[config.mk]
export PLATFORM = ihp-sg13g2
export DESIGN_NAME = freelist_rebuild_ctrl
export DESIGN_NICKNAME = d
export VERILOG_FILES = /design/src/rtl/freelist_rebuild_ctrl_pkg.sv /design/src/rtl/freelist_rebuild_ctrl_pack.sv /design/src/rtl/freelist_rebuild_ctrl.sv
export SDC_FILE = /design/constraint.sdc
export NUM_CORES = 1
export LEC_CHECK = 0
export BUFFER_PORTS_ARGS = -buffer_cell sg13g2_buf_2
export CORE_MARGIN = 20
export CORE_UTILIZATION = 58
export CTS_CLUSTER_SIZE = 5
export DETAILED_ROUTE_END_ITERATION = 8
export PLACE_DENSITY_LB_ADDON = 0.1
export SLEW_MARGIN = 20
export SYNTH_ARGS = -nofsm -noshare
export SYNTH_HDL_FRONTEND = slang
export SYNTH_HIERARCHICAL = 1
export SYNTH_SLANG_ARGS = --single-unit
export TNS_END_PERCENT = 10
[constraint.sdc]
create_clock -name clock -period 2.7 [get_ports clock]
set_input_delay 0.54 -clock clock [delete_from_list [all_inputs] [get_ports clock]]
set_output_delay 0.54 -clock clock [all_outputs]
set_load 0.005 [all_outputs]
[src/rtl/freelist_rebuild_ctrl_pkg.sv]
// Shared defaults for the free-list rebuild controller.
//   FL_N        : default number of push lanes per cycle
//   FL_PR_COUNT : default number of physical tags
//   fl_start()  : first tag the scan looks at (1 when tag 0 is reserved)
package freelist_rebuild_ctrl_pkg;
  localparam int FL_N        = 3;
  localparam int FL_PR_COUNT = 64;

  function automatic int fl_start(input logic exclude_zero);
    return exclude_zero ? 1 : 0;
  endfunction
endpackage

[src/rtl/freelist_rebuild_ctrl_pack.sv]
// Combinational window compactor for the free-list rebuild scan.
//   base     : tag number of lane-0 of the window
//   used     : per-window-slot "do not push" bit (held by arch map or out of range)
//   push_en  : packed toward lane 0, one bit per pushed tag
//   push_tag : pushed tags in ascending order, 0 in unused lanes
//   k        : number of tags pushed this window
module freelist_rebuild_pack #(
  parameter int N     = 3,
  parameter int TAG_W = 6,
  parameter int PTR_W = 8,
  parameter int KW    = 2
) (
  input  logic [PTR_W-1:0]          base,
  input  logic [N-1:0]              used,
  output logic [N-1:0]              push_en,
  output logic [N-1:0][TAG_W-1:0]   push_tag,
  output logic [KW-1:0]             k
);
  // k doubles as the running output lane index while walking the window,
  // so free slots land in lanes 0..k-1 in ascending tag order.
  always_comb begin
    push_en  = '0;
    push_tag = '0;
    k        = '0;
    for (int i = 0; i < N; i++) begin
      if (!used[i]) begin
        push_en[k]  = 1'b1;
        push_tag[k] = TAG_W'(base + PTR_W'(i));
        k           = k + KW'(1);
      end
    end
  end
endmodule

[src/rtl/freelist_rebuild_ctrl.sv]
// Free-list rebuild controller. On a recovery request it snapshots the
// architectural-map bitmap, flushes the free list for one cycle, then walks
// all tags N at a time pushing every tag not held by the snapshot.
//   clock, reset_n : rising-edge clock, async active-low reset
//   recover_req    : restart a rebuild (accepted in any state)
//   arch_used      : tag bitmap sampled only when recover_req is accepted
//   fl_flush       : one-cycle pulse emptying the free list
//   push_en/tag    : per-lane pushes, packed toward lane 0
//   busy           : high in FLUSH and SCAN
//   done           : one-cycle completion pulse
//   free_count     : tags pushed by the current or last rebuild
module freelist_rebuild_ctrl
  import freelist_rebuild_ctrl_pkg::*;
#(
  parameter int   N            = FL_N,
  parameter int   PR_COUNT     = FL_PR_COUNT,
  parameter logic EXCLUDE_ZERO = 1'b1
) (
  input  logic                                  clock,
  input  logic                                  reset_n,
  input  logic                                  recover_req,
  input  logic [PR_COUNT-1:0]                   arch_used,
  output logic                                  fl_flush,
  output logic [N-1:0]                          push_en,
  output logic [N-1:0][$clog2(PR_COUNT)-1:0]    push_tag,
  output logic                                  busy,
  output logic                                  done,
  output logic [$clog2(PR_COUNT+1)-1:0]         free_count
);
  localparam int TAG_W = $clog2(PR_COUNT);
  localparam int PTR_W = $clog2(PR_COUNT + N) + 1;
  localparam int KW    = $clog2(N + 1);
  localparam int CNT_W = $clog2(PR_COUNT + 1);
  localparam logic [PTR_W-1:0] START = PTR_W'(fl_start(EXCLUDE_ZERO));

  typedef enum logic [1:0] {S_IDLE, S_FLUSH, S_SCAN, S_DONE} state_t;

  state_t                 state;
  logic [PR_COUNT-1:0]    snap;
  logic [PTR_W-1:0]       ptr;       // base of the next window to be registered
  logic                   last_win;  // window now on the outputs is the final one

  logic [N-1:0]             win_used;
  logic [N-1:0]             pk_en;
  logic [N-1:0][TAG_W-1:0]  pk_tag;
  logic [KW-1:0]            pk_k;

  // Tags past the end of the tag space look "used" so they are never pushed.
  for (genvar i = 0; i < N; i++) begin : g_win
    logic [PTR_W-1:0] idx;
    assign idx         = ptr + PTR_W'(i);
    assign win_used[i] = (idx >= PTR_W'(PR_COUNT)) ? 1'b1 : snap[idx[TAG_W-1:0]];
  end

  freelist_rebuild_pack #(
    .N     (N),
    .TAG_W (TAG_W),
    .PTR_W (PTR_W),
    .KW    (KW)
  ) u_pack (
    .base     (ptr),
    .used     (win_used),
    .push_en  (pk_en),
    .push_tag (pk_tag),
    .k        (pk_k)
  );

  // Outputs are registered together with the state: the window pushed in a
  // SCAN cycle was compacted during the previous cycle from ptr.
  always_ff @(posedge clock or negedge reset_n) begin
    if (!reset_n) begin
      state      <= S_IDLE;
      snap       <= '0;
      ptr        <= START;
      last_win   <= 1'b0;
      free_count <= '0;
      fl_flush   <= 1'b0;
      push_en    <= '0;
      push_tag   <= '0;
      busy       <= 1'b0;
      done       <= 1'b0;
    end else begin
      fl_flush <= 1'b0;
      done     <= 1'b0;
      if (recover_req) begin
        // Accepted in every state; restarting discards any rebuild in flight.
        state      <= S_FLUSH;
        snap       <= arch_used;
        ptr        <= START;
        last_win   <= 1'b0;
        free_count <= '0;
        fl_flush   <= 1'b1;
        busy       <= 1'b1;
        push_en    <= '0;
        push_tag   <= '0;
      end else begin
        case (state)
          S_IDLE: ;
          S_FLUSH, S_SCAN: begin
            if (state == S_SCAN && last_win) begin
              state    <= S_DONE;
              busy     <= 1'b0;
              done     <= 1'b1;
              push_en  <= '0;
              push_tag <= '0;
            end else begin
              state      <= S_SCAN;
              push_en    <= pk_en;
              push_tag   <= pk_tag;
              free_count <= free_count + CNT_W'(pk_k);
              ptr        <= ptr + PTR_W'(N);
              last_win   <= (ptr + PTR_W'(N)) >= PTR_W'(PR_COUNT);
            end
          end
          S_DONE: state <= S_IDLE;
          default: state <= S_IDLE;
        endcase
      end
    end
  end
endmodule
======== Word level (Yosys, flattened, before mapping) ========
Cells that the tools add are included.
Widths: inputs -> output; s select.
word-level totals
  input port bits ......................... 67
  bits in writable memories ............... 0
  logic and storage cells ................. 97
  register bits ........................... 106
  memory bits (read-only) ................. 0
  latch bits .............................. 0
  output and inout port bits .............. 31
  memories kept ........................... 0
operators by class
  magnitude comparators ................... 11
  add/subtract/negate cells ............... 6
  mux-type cells .......................... 53
  shifts and indexed selects .............. 0
  div/mod/pow operators ................... 0
  $mul .................................... 0
  eq/ne operators ......................... 4
  bitwise logic cells ..................... 2
  reductions and logical operators ........ 9
operators by type and width
  kind                 count
  $mux 18              5
  $bwmux 18            2
  $ge 8x7->1 const B   4
  $demux 6 s2          2
  $mux 8               3
  $lt 6x7->1 const B   3
  $mux 1               21
  $mux 7               3
  $bmux 1 s6           3
  $mux 6               3
  $add 8x2->8 const B  2
  $mux 3               5
  $add 8x1->8 const B  1
  $add 7x2->7          1
  $mux 2               3
  $demux 1 s2          2
  $eq 2x2->1 const B   2
  $pmux 2 s2           1
  $reduce_and 2->1     2
  $reduce_bool 2->1    2
  $logic_and 1x1->1    3
  $lt 1x3->1 const B   1
  $lt 2x3->1 const B   1
  $or 1x3->3           1
  other kinds (9)      9

======== Depth between registers and ports, before layout ========
Gate-level depths: netlist of run 1.
  depth in word-level cells ............... 15
  gate-level depth with buffers ........... 18

======== Modules after synthesis ========
Netlist of run 1, hierarchy kept.
modules (own cells, without submodules)
  module                 cells an instance  area an instance (um2)  times used
  freelist_rebuild_ctrl  511                10642.1                 1
  freelist_rebuild_pack  113                1103.0                  1

======== Least setup slack after synthesis of run 1 ========
No wires, ideal clock.
  kind .................................... register to register
  from .................................... reg ptr[3]
  to ...................................... reg free_count[6]
  path buffers ............................ 2
  path slack .............................. 268 ps
  stages on the path, launching flop included .. 17
  setup time .............................. 123 ps
  required time ........................... 2577 ps
  arrival ................................. 2310 ps
  clock period less this slack ............ 2432 ps
  cell sequence ........................... dfrbpq_1 > buf_16 > nand4_1 > xnor2_1 > nor3_1 > o21ai_1 > and2_1 > a221oi_1 > buf_1 > xnor2_1 > xnor2_1 > and3_1 > or2_1 > and4_1 > nand2_1 > xor2_1 > nor2_1
between the ends
  elaborated cells between the ends (all ways) .. 23
  those cells by class .................... add/sub: 5; order compare: 3; mux: 15
RTL lines
  item                          line                              source
  from (decl)                   freelist_rebuild_ctrl.sv:40       logic [PTR_W-1:0] ptr;
  from (signal assigned)        freelist_rebuild_ctrl.sv:111      ptr <= ptr + PTR_W'(N);
  $add 8x2->8 (*)               --
  $bmux 1 s6                    freelist_rebuild_ctrl.sv:52       assign win_used[i] = (idx >= PTR_W'(PR_COUNT)) ? 1'b1 : snap[idx[TAG_W-1:0]];
  $mux 1 (implied by the code)  freelist_rebuild_ctrl.sv:52
  $mux 1 (*)                    freelist_rebuild_ctrl.sv:52
  via win_used[2]               freelist_rebuild_ctrl.sv:43       logic [N-1:0] win_used;
  $mux 2 (*)                    freelist_rebuild_ctrl_pack.sv:26  if (!used[i]) begin
  via pk_k[0]                   freelist_rebuild_ctrl.sv:46       logic [KW-1:0] pk_k;
  $add 7x2->7 (*)               freelist_rebuild_ctrl.sv:110      free_count <= free_count + CNT_W'(pk_k);
  $mux 7 (*)                    freelist_rebuild_ctrl.sv:100      if (state == S_SCAN && last_win) begin
  $mux 7 (*)                    freelist_rebuild_ctrl.sv:97       case (state)
  $mux 7 (*)                    freelist_rebuild_ctrl.sv:85       if (recover_req) begin
  to (signal assigned)          freelist_rebuild_ctrl.sv:110
  to (decl)                     freelist_rebuild_ctrl.sv:28       output logic [$clog2(PR_COUNT+1)-1:0] free_count
Mark *: on every way through the listed nets, which the timed path passes. The rest lies on a longest branch. The select of a mux whose other input is x is not followed.
A chain may end at the register's enable or synchronous reset.

==> results of run 1 <==
## state kept, by name (all words and copies together) (netlist names)
signal and flops:
busy 1, done 1, fl_flush 1, free_count 7, last_win 1, ptr 8, push_en 3, push_tag 18
snap 64, state 2
## critical path: cells and delay by family (launching register included)
kind | cells | cell delay [ps]
DFF | 1 | 250
and+or+nand+nor | 7 | 830
buffers and inverters | 5 | 810
AOI/OAI and AO/OA | 4 | 550
## routing by layer
layer | wire length (um) | global-route usage, %
Metal3 | 10090 | 14.48
Metal4 | 1150 | 0.3368
Metal2 | 12420 | 24.55
Metal5 | 23 | 0
## cell families (layout without fill, tap and decap cells)
| logic type | count (synthesis) | count (layout) | share of synthesized area (%) |
|---|---|---|---|
| mux | 115 | 115 | 22.35 |
| xor+xnor | 24 | 24 | 2.966 |
| simple gates | 197 | 197 | 14.88 |
| flops | 106 | 106 | 44.21 |
| compound gates | 100 | 100 | 8.748 |
| buf+inv | 82 | 238 | 6.843 |
## metrics by stage
step	power (W)	utilization (%)	std cells
final	0.004874	69.53	780
after global routing	0.005063	69.53	780
after CTS	0.004892	69.53	780
after detailed placement	0.003539	65.48	757
after global placement	0.003511	65.48	757
after floorplan	0.003258	-	624
## layout make-up
cell class	count	share of cell area (%)
clock buffers	17	5.574
clock inverters	6	0.2429
inverters	32	1.323
multi-input cells	436	42.77
flip-flops and latches	106	38.63
repair buffers	183	11.46
## how the worst max path moves through the flow
stage | slack, ps | cells past startpoint | to | startpoint
5_1_grt | 20 | 15 | push_tag[11] | ptr[0]
3_3_place_gp | 290 | 15 | free_count[6] | ptr[0]
3_5_place_dp | 230 | 15 | free_count[6] | ptr[0]
2_1_floorplan | 270 | 16 | free_count[6] | ptr[3]
4_1_cts | 220 | 15 | free_count[6] | ptr[0]
6_report | 160 | 16 | push_tag[11] | ptr[1]
## synthesized netlist by cell type (all sizes together)
| cell | count |
|---|---|
| dfrbpq | 106 |
| mux2 | 88 |
| nor2 | 52 |
| buf | 50 |
| o21ai | 38 |
| nand2 | 34 |
| a22oi | 33 |
| inv | 32 |
| mux4 | 27 |
| nand2b | 20 |
| nand3 | 19 |
| a21oi | 17 |
| xnor2 | 16 |
| and2 | 13 |
| nand4 | 12 |
| nor3 | 11 |
| nor2b | 10 |
| xor2 | 8 |
| a221oi | 7 |
| and3 | 6 |
| a21o | 5 |
| nand3b | 5 |
| or2 | 5 |
| nor4 | 4 |
| and4 | 3 |
| or4 | 2 |
| or3 | 1 |
## where the power goes
part | total [W] | internal [W] | switching (W)
Sequential | 0.00240 | 0.00230 | 0.000106
Combinational | 0.00113 | 0.000548 | 0.000584
Clock | 0.00134 | 0.000893 | 0.000445
Total | 0.00487 | 0.00374 | 0.00113
==> run metrics, run 1 <==
outcome=finished, violations left; failing checks=fanout limit; most frequent cells in the layout=dfrbpq_1 (106), buf_2 (104), mux2_1 (88), buf_1 (77), nor2_1 (52); Fin. Hold Viols=0; placed cell area=12660 um^2; top cell type's share of synthesized area=44.21%; Setup crit end kind=flip-flop; Initial DRC Count=238; largest net degree at the start of global routing=17; I/O pin count=98; max incr delay on CP=280 ps; maxcap violations=0; filler cell count=849; RSZ-0062 raised after global routing=no; drt first pass iters=4; largest area contributor in the netlist=dfrbpq_1; Hold Path End=busy; routed wire length=23680 um; Slew headroom=85.94%; initial antenna violation count=0; via count=5255; worst hold margin=309.9 ps; min-delay worst type=reg -> reg; Slowest-stage cell, CP=a221oi_1; worst reg2reg startpoint=ptr[1]; area of the mapped netlist=11750 um^2; Area contributors post-synth=dfrbpq_1 (44%), mux2_1 (14%), mux4_1 (8.8%), nor2_1 (3.2%), a22oi_1 (3.0%); commonest non-fill, non-tap cell in the layout=dfrbpq_1; final worst-path cycle share=94.19%; WP data required=2880 ps; starting density of the core=60.75%; TritonCTS clock tree=done; Routed Antenna Nets=0; Hold Path Origin=busy; n_taps=0; nets=843; Setup violations, final=0; clk_skew=13.42 ps; Post-Syn Nets=691; Port Buffers=97; CTS resizes=0; WP data arrival=2720 ps; worst skew pair latency=300 ps; Fin Setup TNS=0 ps; post-place setup slack=234.6 ps; CTS root buf=buf_8; routed vias/inst=6.737; die area=33240 um^2; clock sink count=106; Synth cell types=36; first-pass GRT wire length=36830 um; area grow syn2layout=14.44%; setup bufs post-CTS=0; GP Congestion=0.5182; number of max-fanout violations in the final report=1; FF-to-FF path depth=16; core area=19330 um^2; ant diodes=0; Static Leakage=469.4 nW; Min Clock Period, post-route=2543 ps; Worst-path clk slew=30 ps; routed len/inst=30.36 um; clk buf depth=2; P per Cell Area=362.6 nW/um^2; share of post-route cells with drive strength above 1=16.54%; Mapped Cells=624; Register Area=5193 um^2; syn avg cell area=18.82 um^2; CP Class=reg -> reg; hold_buf cts=0; Die W=182.3 um; fin. max-slew vios=0; GR Overflow Total=0; #FFs+latches synth=106; reg2reg end=push_tag[11]; hold path depth=1; Worst-Margin Slew=352.6 ps; number of synthesis warnings=4; Fmax=393.2 MHz; sequential area share after synthesis=44.21%; H-tree levels=4; row count=36; DR DRC count=0; Final WS setup=156.8 ps; Cell Chain, Critical Path=buf_1, buf_1, nand2_1, nand3_1, a221oi_1, o21ai_1, nand2_1, a221oi_1, buf_1, buf_1, nor2_1, nand3_1, nand4_1, or4_1, a22oi_1, inv_1; GRT Overall Usage=9.540%; largest fanout on the critical path=8; reg-to-reg slack, setup=160 ps; Finished Cell Area=13440 um^2; most used cell, CP=buf_1; chip height=182.3 um; worst vdd rail ir drop=5.040 mV; vias in the first global route=5429; Multi-input gate area=5750 um^2; DP HPWL=18740 um; CTS buffer count=17; crit start category=flip-flop
Power figures use the tool's default switching activity.
==> run 2: changes to the inputs <==
--- a/config.mk
+++ b/config.mk
@@ -5,12 +5,14 @@
 export SDC_FILE = /design/constraint.sdc
 export NUM_CORES = 1
 export LEC_CHECK = 0
+export ABC_AREA = 1
 export BUFFER_PORTS_ARGS = -buffer_cell sg13g2_buf_2
 export CORE_MARGIN = 20
-export CORE_UTILIZATION = 58
+export CORE_UTILIZATION = 59
 export CTS_CLUSTER_SIZE = 5
 export DETAILED_ROUTE_END_ITERATION = 8
 export PLACE_DENSITY_LB_ADDON = 0.1
+export SKIP_LAST_GASP = 1
 export SLEW_MARGIN = 20
 export SYNTH_ARGS = -nofsm -noshare
 export SYNTH_HDL_FRONTEND = slang
==> run metrics, run 2 <==
Slowest-stage cell, CP=dfrbpq_2; TritonCTS clock tree=done; DR DRC count=0 (unchanged); Port Buffers=97 (unchanged); Static Leakage=422.8 nW (-9.9%); Biggest register=snap; clock sink count=106 (unchanged); WP data arrival=2780 ps (+60 ps); first-pass GRT wire length=39220 um (+6.5%); Finished Core Util=71.42% (+1.9 points); CTS root buf=buf_8; GP Congestion=0.5159 (-0.44%); most frequent cells in the layout=nand2_1 (231), o21ai_1 (109), buf_2 (108), dfrbpq_1 (104), inv_1 (89); routed vias/inst=6.023 (-11%); crit start category=flip-flop; chip height=181.4 um (-0.52%); Final Non-Filler Cells=1024 (+31%); final worst-path cycle share=96.58% (+2.4 points); routed wire length=25160 um (+6.3%); Routed Antenna Nets=0 (unchanged); largest net degree at the start of global routing=17 (unchanged); commonest non-fill, non-tap cell in the layout=nand2_1; CTS buffer count=17 (unchanged); core area=19200 um^2 (-0.68%); Largest register FFs=64 (unchanged); post-synthesis mux area share=4.924% (-17 points); Die W=181.4 um (-0.52%); Worst-Margin Slew=250.0 ps (-102.5 ps); die area=32900 um^2 (-1.0%); #FFs+latches synth=106 (unchanged); P per Cell Area=372.8 nW/um^2 (+2.8%); starting density of the core=61.40% (+0.65 points); nets=1087 (+29%); number of synthesis warnings=4 (unchanged); largest fanout on the critical path=7 (-1); cell with the most instances after synthesis=nand2_1; max incr delay on CP=250 ps (-30 ps); Simple-Gate Fraction of Synth Area=26.82% (+12 points); failing checks=fanout limit; Synth cell types=31 (-14%); n_taps=0 (unchanged); number of max-fanout violations in the final report=1 (unchanged); Fin. Hold Viols=0 (unchanged); Mapped Cells=842 (+35%); post-synthesis compound-gate area fraction=12.29% (+3.5 points); Slew headroom=90.03% (+4.1 points); min-delay worst type=reg -> reg; worst vdd rail ir drop=20.13 mV (+300%); ant diodes=0 (unchanged); clk_skew=9.827 ps (-3.594 ps); GR Overflow Total=0 (unchanged); Initial DRC Count=442 (+86%); Main synth FF type=dfrbpq_1; WP data required=2870 ps (about the same); CP Class=reg -> reg; H-tree levels=4 (unchanged); Post-Syn Nets=909 (+32%); drt first pass iters=5 (+1); Largest regs=snap (64), push_tag (18), ptr (8); placed cell count=982 (+30%); Worst-path clk slew=30 ps (about the same); outcome=finished, violations left; maxcap violations=0 (unchanged); worst skew pair latency=300 ps (about the same); routed len/inst=24.57 um (-19%); Commonest cells post-synth=nand2_1 (235), o21ai_1 (109), dfrbpq_1 (106); Fmax=383.5 MHz (-2.5%); initial antenna violation count=0 (unchanged); vias in the first global route=6053 (+11%); filler cell count=958 (+13%); fin. max-slew vios=0 (unchanged); I/O pin count=98 (unchanged); DP HPWL=19820 um (+5.8%); Min Clock Period, post-route=2608 ps (+64.36 ps); sequential area share after synthesis=44.04% (-0.17 points); area grow syn2layout=16.31%; share of post-route cells with drive strength above 1=17.97% (+1.4 points); largest area contributor in the netlist=dfrbpq_1; area of the mapped netlist=11790 um^2 (+0.39%); Area contributors post-synth=dfrbpq_1 (44%), nand2_1 (14%), o21ai_1 (8.4%), mux2_1 (4.9%), nand3_1 (4.8%); most used cell, CP=nand3_1; Setup violations, final=0 (unchanged); via count=6168 (+17%); syn avg cell area=14.00 um^2 (-26%); clk buf depth=2 (unchanged); Setup crit end kind=flip-flop; largest family of logic cells by synthesized area=simple AND/OR/NAND/NOR gates; row count=36 (unchanged); GRT Overall Usage=10.19% (+0.65 points); Cell Chain, Critical Path=buf_4, buf_1, nor2_2, xnor2_1, nand3_1, nand3_1, nand3_1, nand3_1, buf_4, nor2_2, inv_4, nand3_1, inv_2, nor2_1, inv_1, xor2_1, nand2b_2, o21ai_1, nand2_1, nor2_2, nand3_1, nand3b_1, o21ai_1; top cell type's share of synthesized area=44.04% (-0.17 points); XOR/XNOR Fraction of Synth Area=1.354% (-1.6 points)
-- run 2: power breakdown --
group,internal [W],switching [W]
clock,0.000893,0.000449
combinational,0.000521,0.000810
sequential,0.00235,0.0000869
total,0.00377,0.00135
-- run 2: repair_timing --
action | 4_1_cts | 5_1_grt
gates resized for setup | 2 | 18
endpoints found under the setup margin | 2 | 5
hold buffers | 0 | 0
setup buffers | 1 | 18
pin swaps | 1 | 10
-- run 2: through the flow --
stage | cell area (um^2) | setup slack, ps | power (W) | hold slack, ps | TNS (ps)
after detailed placement | 12710 | 2.679 | 0.003679 | 291.4 | 0
after global routing | 13720 | -85.71 | 0.005353 | 306.9 | -135.7
after global placement | 12710 | 134.1 | 0.003637 | 286.3 | 0
final | 13720 | 92.46 | 0.005113 | 295.3 | 0
after CTS | 13500 | 28.54 | 0.005048 | 300.4 | 0
after floorplan | 11790 | 364.1 | 0.003331 | 281.7 | 0
-- run 2: worst max-delay path: cells and delay by family (launching register included) --
kind / cells / cell delay (ps)
flip-flops: 1 / 250
AND/OR/NAND/NOR: 13 / 1230
buffers and inverters: 6 / 600
XOR/XNOR: 2 / 300
AO/OA/AOI/OAI: 2 / 110
-- run 2: layout make-up --
type | instances | area, um^2 | area share, %
Multi-Input combinational cell | 596 | 5374 | 39.19
Sequential cell | 106 | 5196 | 37.89
Timing Repair Buffer | 203 | 1787 | 13.03
Clock buffer | 17 | 749.3 | 5.464
Inverter | 96 | 575.2 | 4.194
Clock inverter | 6 | 32.66 | 0.2381
-- run 2: worst paths after layout --
path,slack (ps),from,cells after the start,end
max reg2reg,90,ptr[0],23,free_count[6]
min in group asynchronous,680,reset_n,2,snap[0]
max,90,ptr[0],23,free_count[6]
max in group asynchronous,1660,reset_n,3,snap[15]
min reg2reg,300,push_tag[4],2,push_tag[4]
min,300,push_tag[4],2,push_tag[4]
-- run 2: cell families (layout without fill, tap and decap cells) --
group | after synthesis | after routing
muxes | 32 | 32
AOI/OAI and AO/OA | 156 | 156
and+or+nand+nor | 397 | 397
DFF | 106 | 106
xor gates and xnor gates | 11 | 11
buffers and inverters | 140 | 322
-- run 2: layer usage --
layer / track usage [%] / wire [um] / up-vias
Metal5: 0 / 14 / -
Metal2: 26.93 / 13630 / 2765
Metal1: - / - / 3171
Metal4: 0.1763 / 1380 / 2
Metal3: 15.08 / 10130 / 230
==> run 3: changes to the inputs <==
--- a/config.mk
+++ b/config.mk
@@ -11,6 +11,7 @@
 export CORE_UTILIZATION = 59
 export CTS_CLUSTER_SIZE = 5
 export DETAILED_ROUTE_END_ITERATION = 8
+export GPL_TIMING_DRIVEN = 0
 export PLACE_DENSITY_LB_ADDON = 0.1
 export SKIP_LAST_GASP = 1
 export SLEW_MARGIN = 20
==> run metrics, run 3 (synthesis results as in run 2) <==
DP HPWL=22390 um (+13%); I/O pin count=98 (unchanged); CTS root buf=buf_8; max incr delay on CP=190 ps (-60 ps); CP Launch Point=ptr[1]; worst hold margin=294.3 ps (-1.041 ps); WP buf/inv=17 (+11); clk buf depth=2 (unchanged); core area=19200 um^2 (unchanged); drt first pass iters=5 (unchanged); outcome=finished, violations left; CTS buffer count=17 (unchanged); total power=0.005399 W (+5.6%); commonest non-fill, non-tap cell in the layout=nand2_1; Multi-input gate area=5372 um^2 (about the same); chip height=181.4 um (unchanged); Worst-path clk slew=30 ps (about the same); Hold Path Origin=push_tag[14]; Largest register FFs=64 (unchanged); starting density of the core=61.40% (unchanged); most frequent cells in the layout=nand2_1 (232), buf_2 (111), o21ai_1 (109), dfrbpq_1 (104), buf_1 (98); Final WS setup=36.72 ps (-55.74 ps); first-pass GRT wire length=43500 um (+11%); WP data arrival=2830 ps (+50 ps); Initial DRC Count=571 (+29%); Setup violations, final=0 (unchanged); largest fanout on the critical path=8 (+1); Metal4 wire length=3126 um (+130%); GP Congestion=0.5188 (+0.56%); routed vias/inst=6.341 (+5.3%); clk_skew=6.820 ps (-3.007 ps); nets=1130 (+4.0%); Port Buffers=97 (unchanged); GRT Overall Usage=11.56% (+1.4 points); ant diodes=0 (unchanged); Routed Antenna Nets=0 (unchanged); Setup crit end kind=flip-flop; Fmax=375.5 MHz (-2.1%); final worst-path cycle share=98.64% (+2.1 points); min-delay worst type=reg -> reg; P per Cell Area=374.3 nW/um^2 (+0.40%); fin. max-slew vios=0 (unchanged); placed cell count=995 (+1.3%); die area=32900 um^2 (unchanged); maxcap violations=0 (unchanged); row count=36 (unchanged); Fin. Hold Viols=0 (unchanged); H-tree levels=4 (unchanged); Slowest-stage cell, CP=dfrbpq_2; Detail Route Metal3 WL=11240 um (+11%); Crit path max-delay family=buffers and inverters; filler cell count=863 (-9.9%); RSZ-0062 raised after global routing=yes; via count=6766 (+9.7%); CP Class=reg -> reg; Fin Setup TNS=0 ps (unchanged); post-place setup slack=-698.2 ps (-700.8 ps); Worst-Margin Slew=267.9 ps (+17.87 ps); crit start category=flip-flop; worst skew pair latency=300 ps (about the same); DR DRC count=0 (unchanged); initial antenna violation count=0 (unchanged); Die W=181.4 um (unchanged); routed len/inst=27.46 um (+12%); number of max-fanout violations in the final report=1 (unchanged); Register Area=5196 um^2 (unchanged); GR Overflow Total=0 (unchanged); Biggest register=snap; Min Clock Period, post-route=2663 ps (+55.74 ps); most used cell, CP=buf_1; largest net degree at the start of global routing=17 (unchanged); Final Non-Filler Cells=1067 (+4.2%); Static Leakage=407.1 nW (-3.7%); share of post-route cells with drive strength above 1=19.96% (+2.0 points); n_taps=0 (unchanged); clock sink count=106 (unchanged); WP data required=2870 ps (about the same); routed wire length=29300 um (+16%); failing checks=fanout limit; Metal2 Wirelength=14840 um (+8.8%); vias in the first global route=6322 (+4.4%); worst reg2reg startpoint=ptr[1]; Slew headroom=89.32% (-0.71 points); Largest regs=snap (64), push_tag (18), ptr (8); worst vdd rail ir drop=14.89 mV (-26%); TritonCTS clock tree=done; area grow syn2layout=22.33%
## run 3: path summary, 6_finish.rpt
| kind | depth (start not counted) | end | slack, ps |
|---|---|---|---|
| setup / recovery | 30 | push_tag[7] | 40 |
| hold / removal | 2 | push_tag[14] | 290 |
| setup reg to reg | 30 | push_tag[7] | 40 |
| hold reg to reg | 2 | push_tag[14] | 290 |
| max in group asynchronous | 5 | ptr[0] | 1360 |
| min in group asynchronous | 2 | snap[6] | 650 |
## run 3: power breakdown
group          internal (W)  switching, W  total (W)
Combinational      0.000691      0.000935    0.00163
Sequential          0.00235     0.0000812    0.00243
Clock              0.000894      0.000446    0.00134
## run 3: layout make-up
type	instances	share of cell area, %
sequential	106	36.03
clock inverter	6	0.2264
buffer	44	4.692
clock buffer	17	5.195
timing repair buffer	202	12.63
inverter	96	3.987
multi-input combinational	596	37.25
## run 3: through the flow
| stage | area [um^2] | util (%) |
|---|---|---|
| after global placement | 12670 | 65.99 |
| after global routing | 14420 | 75.11 |
| final | 14420 | 75.11 |
| after CTS | 14140 | 73.61 |
| after detailed placement | 13080 | 68.10 |
| after floorplan | 11790 | - |
## run 3: worst min-delay path, delay by kind of cell, from the launching register on
family,cells,cell delay (ps)
flops,1,170
buf+inv,1,30
compound gates,1,50
## run 3: routing by layer
layer   GRT usage (%)  vias to the layer above  share of wire [%]
Metal1              -                     3246                  -
Metal2          31.19                     3039                 51
Metal3          16.06                      471                 38
Metal4         0.9356                       10                 11
Metal5              0                        -               0.34
## run 3: what timing repair did
item / CTS / global route
setup buffers: 24 / 27
endpoints found under the setup margin: 14 / 7
pin swaps: 14 / 17
resized for setup: 29 / 21
hold buffers: 0 / 0
hold endpoints to repair: 0 / 0
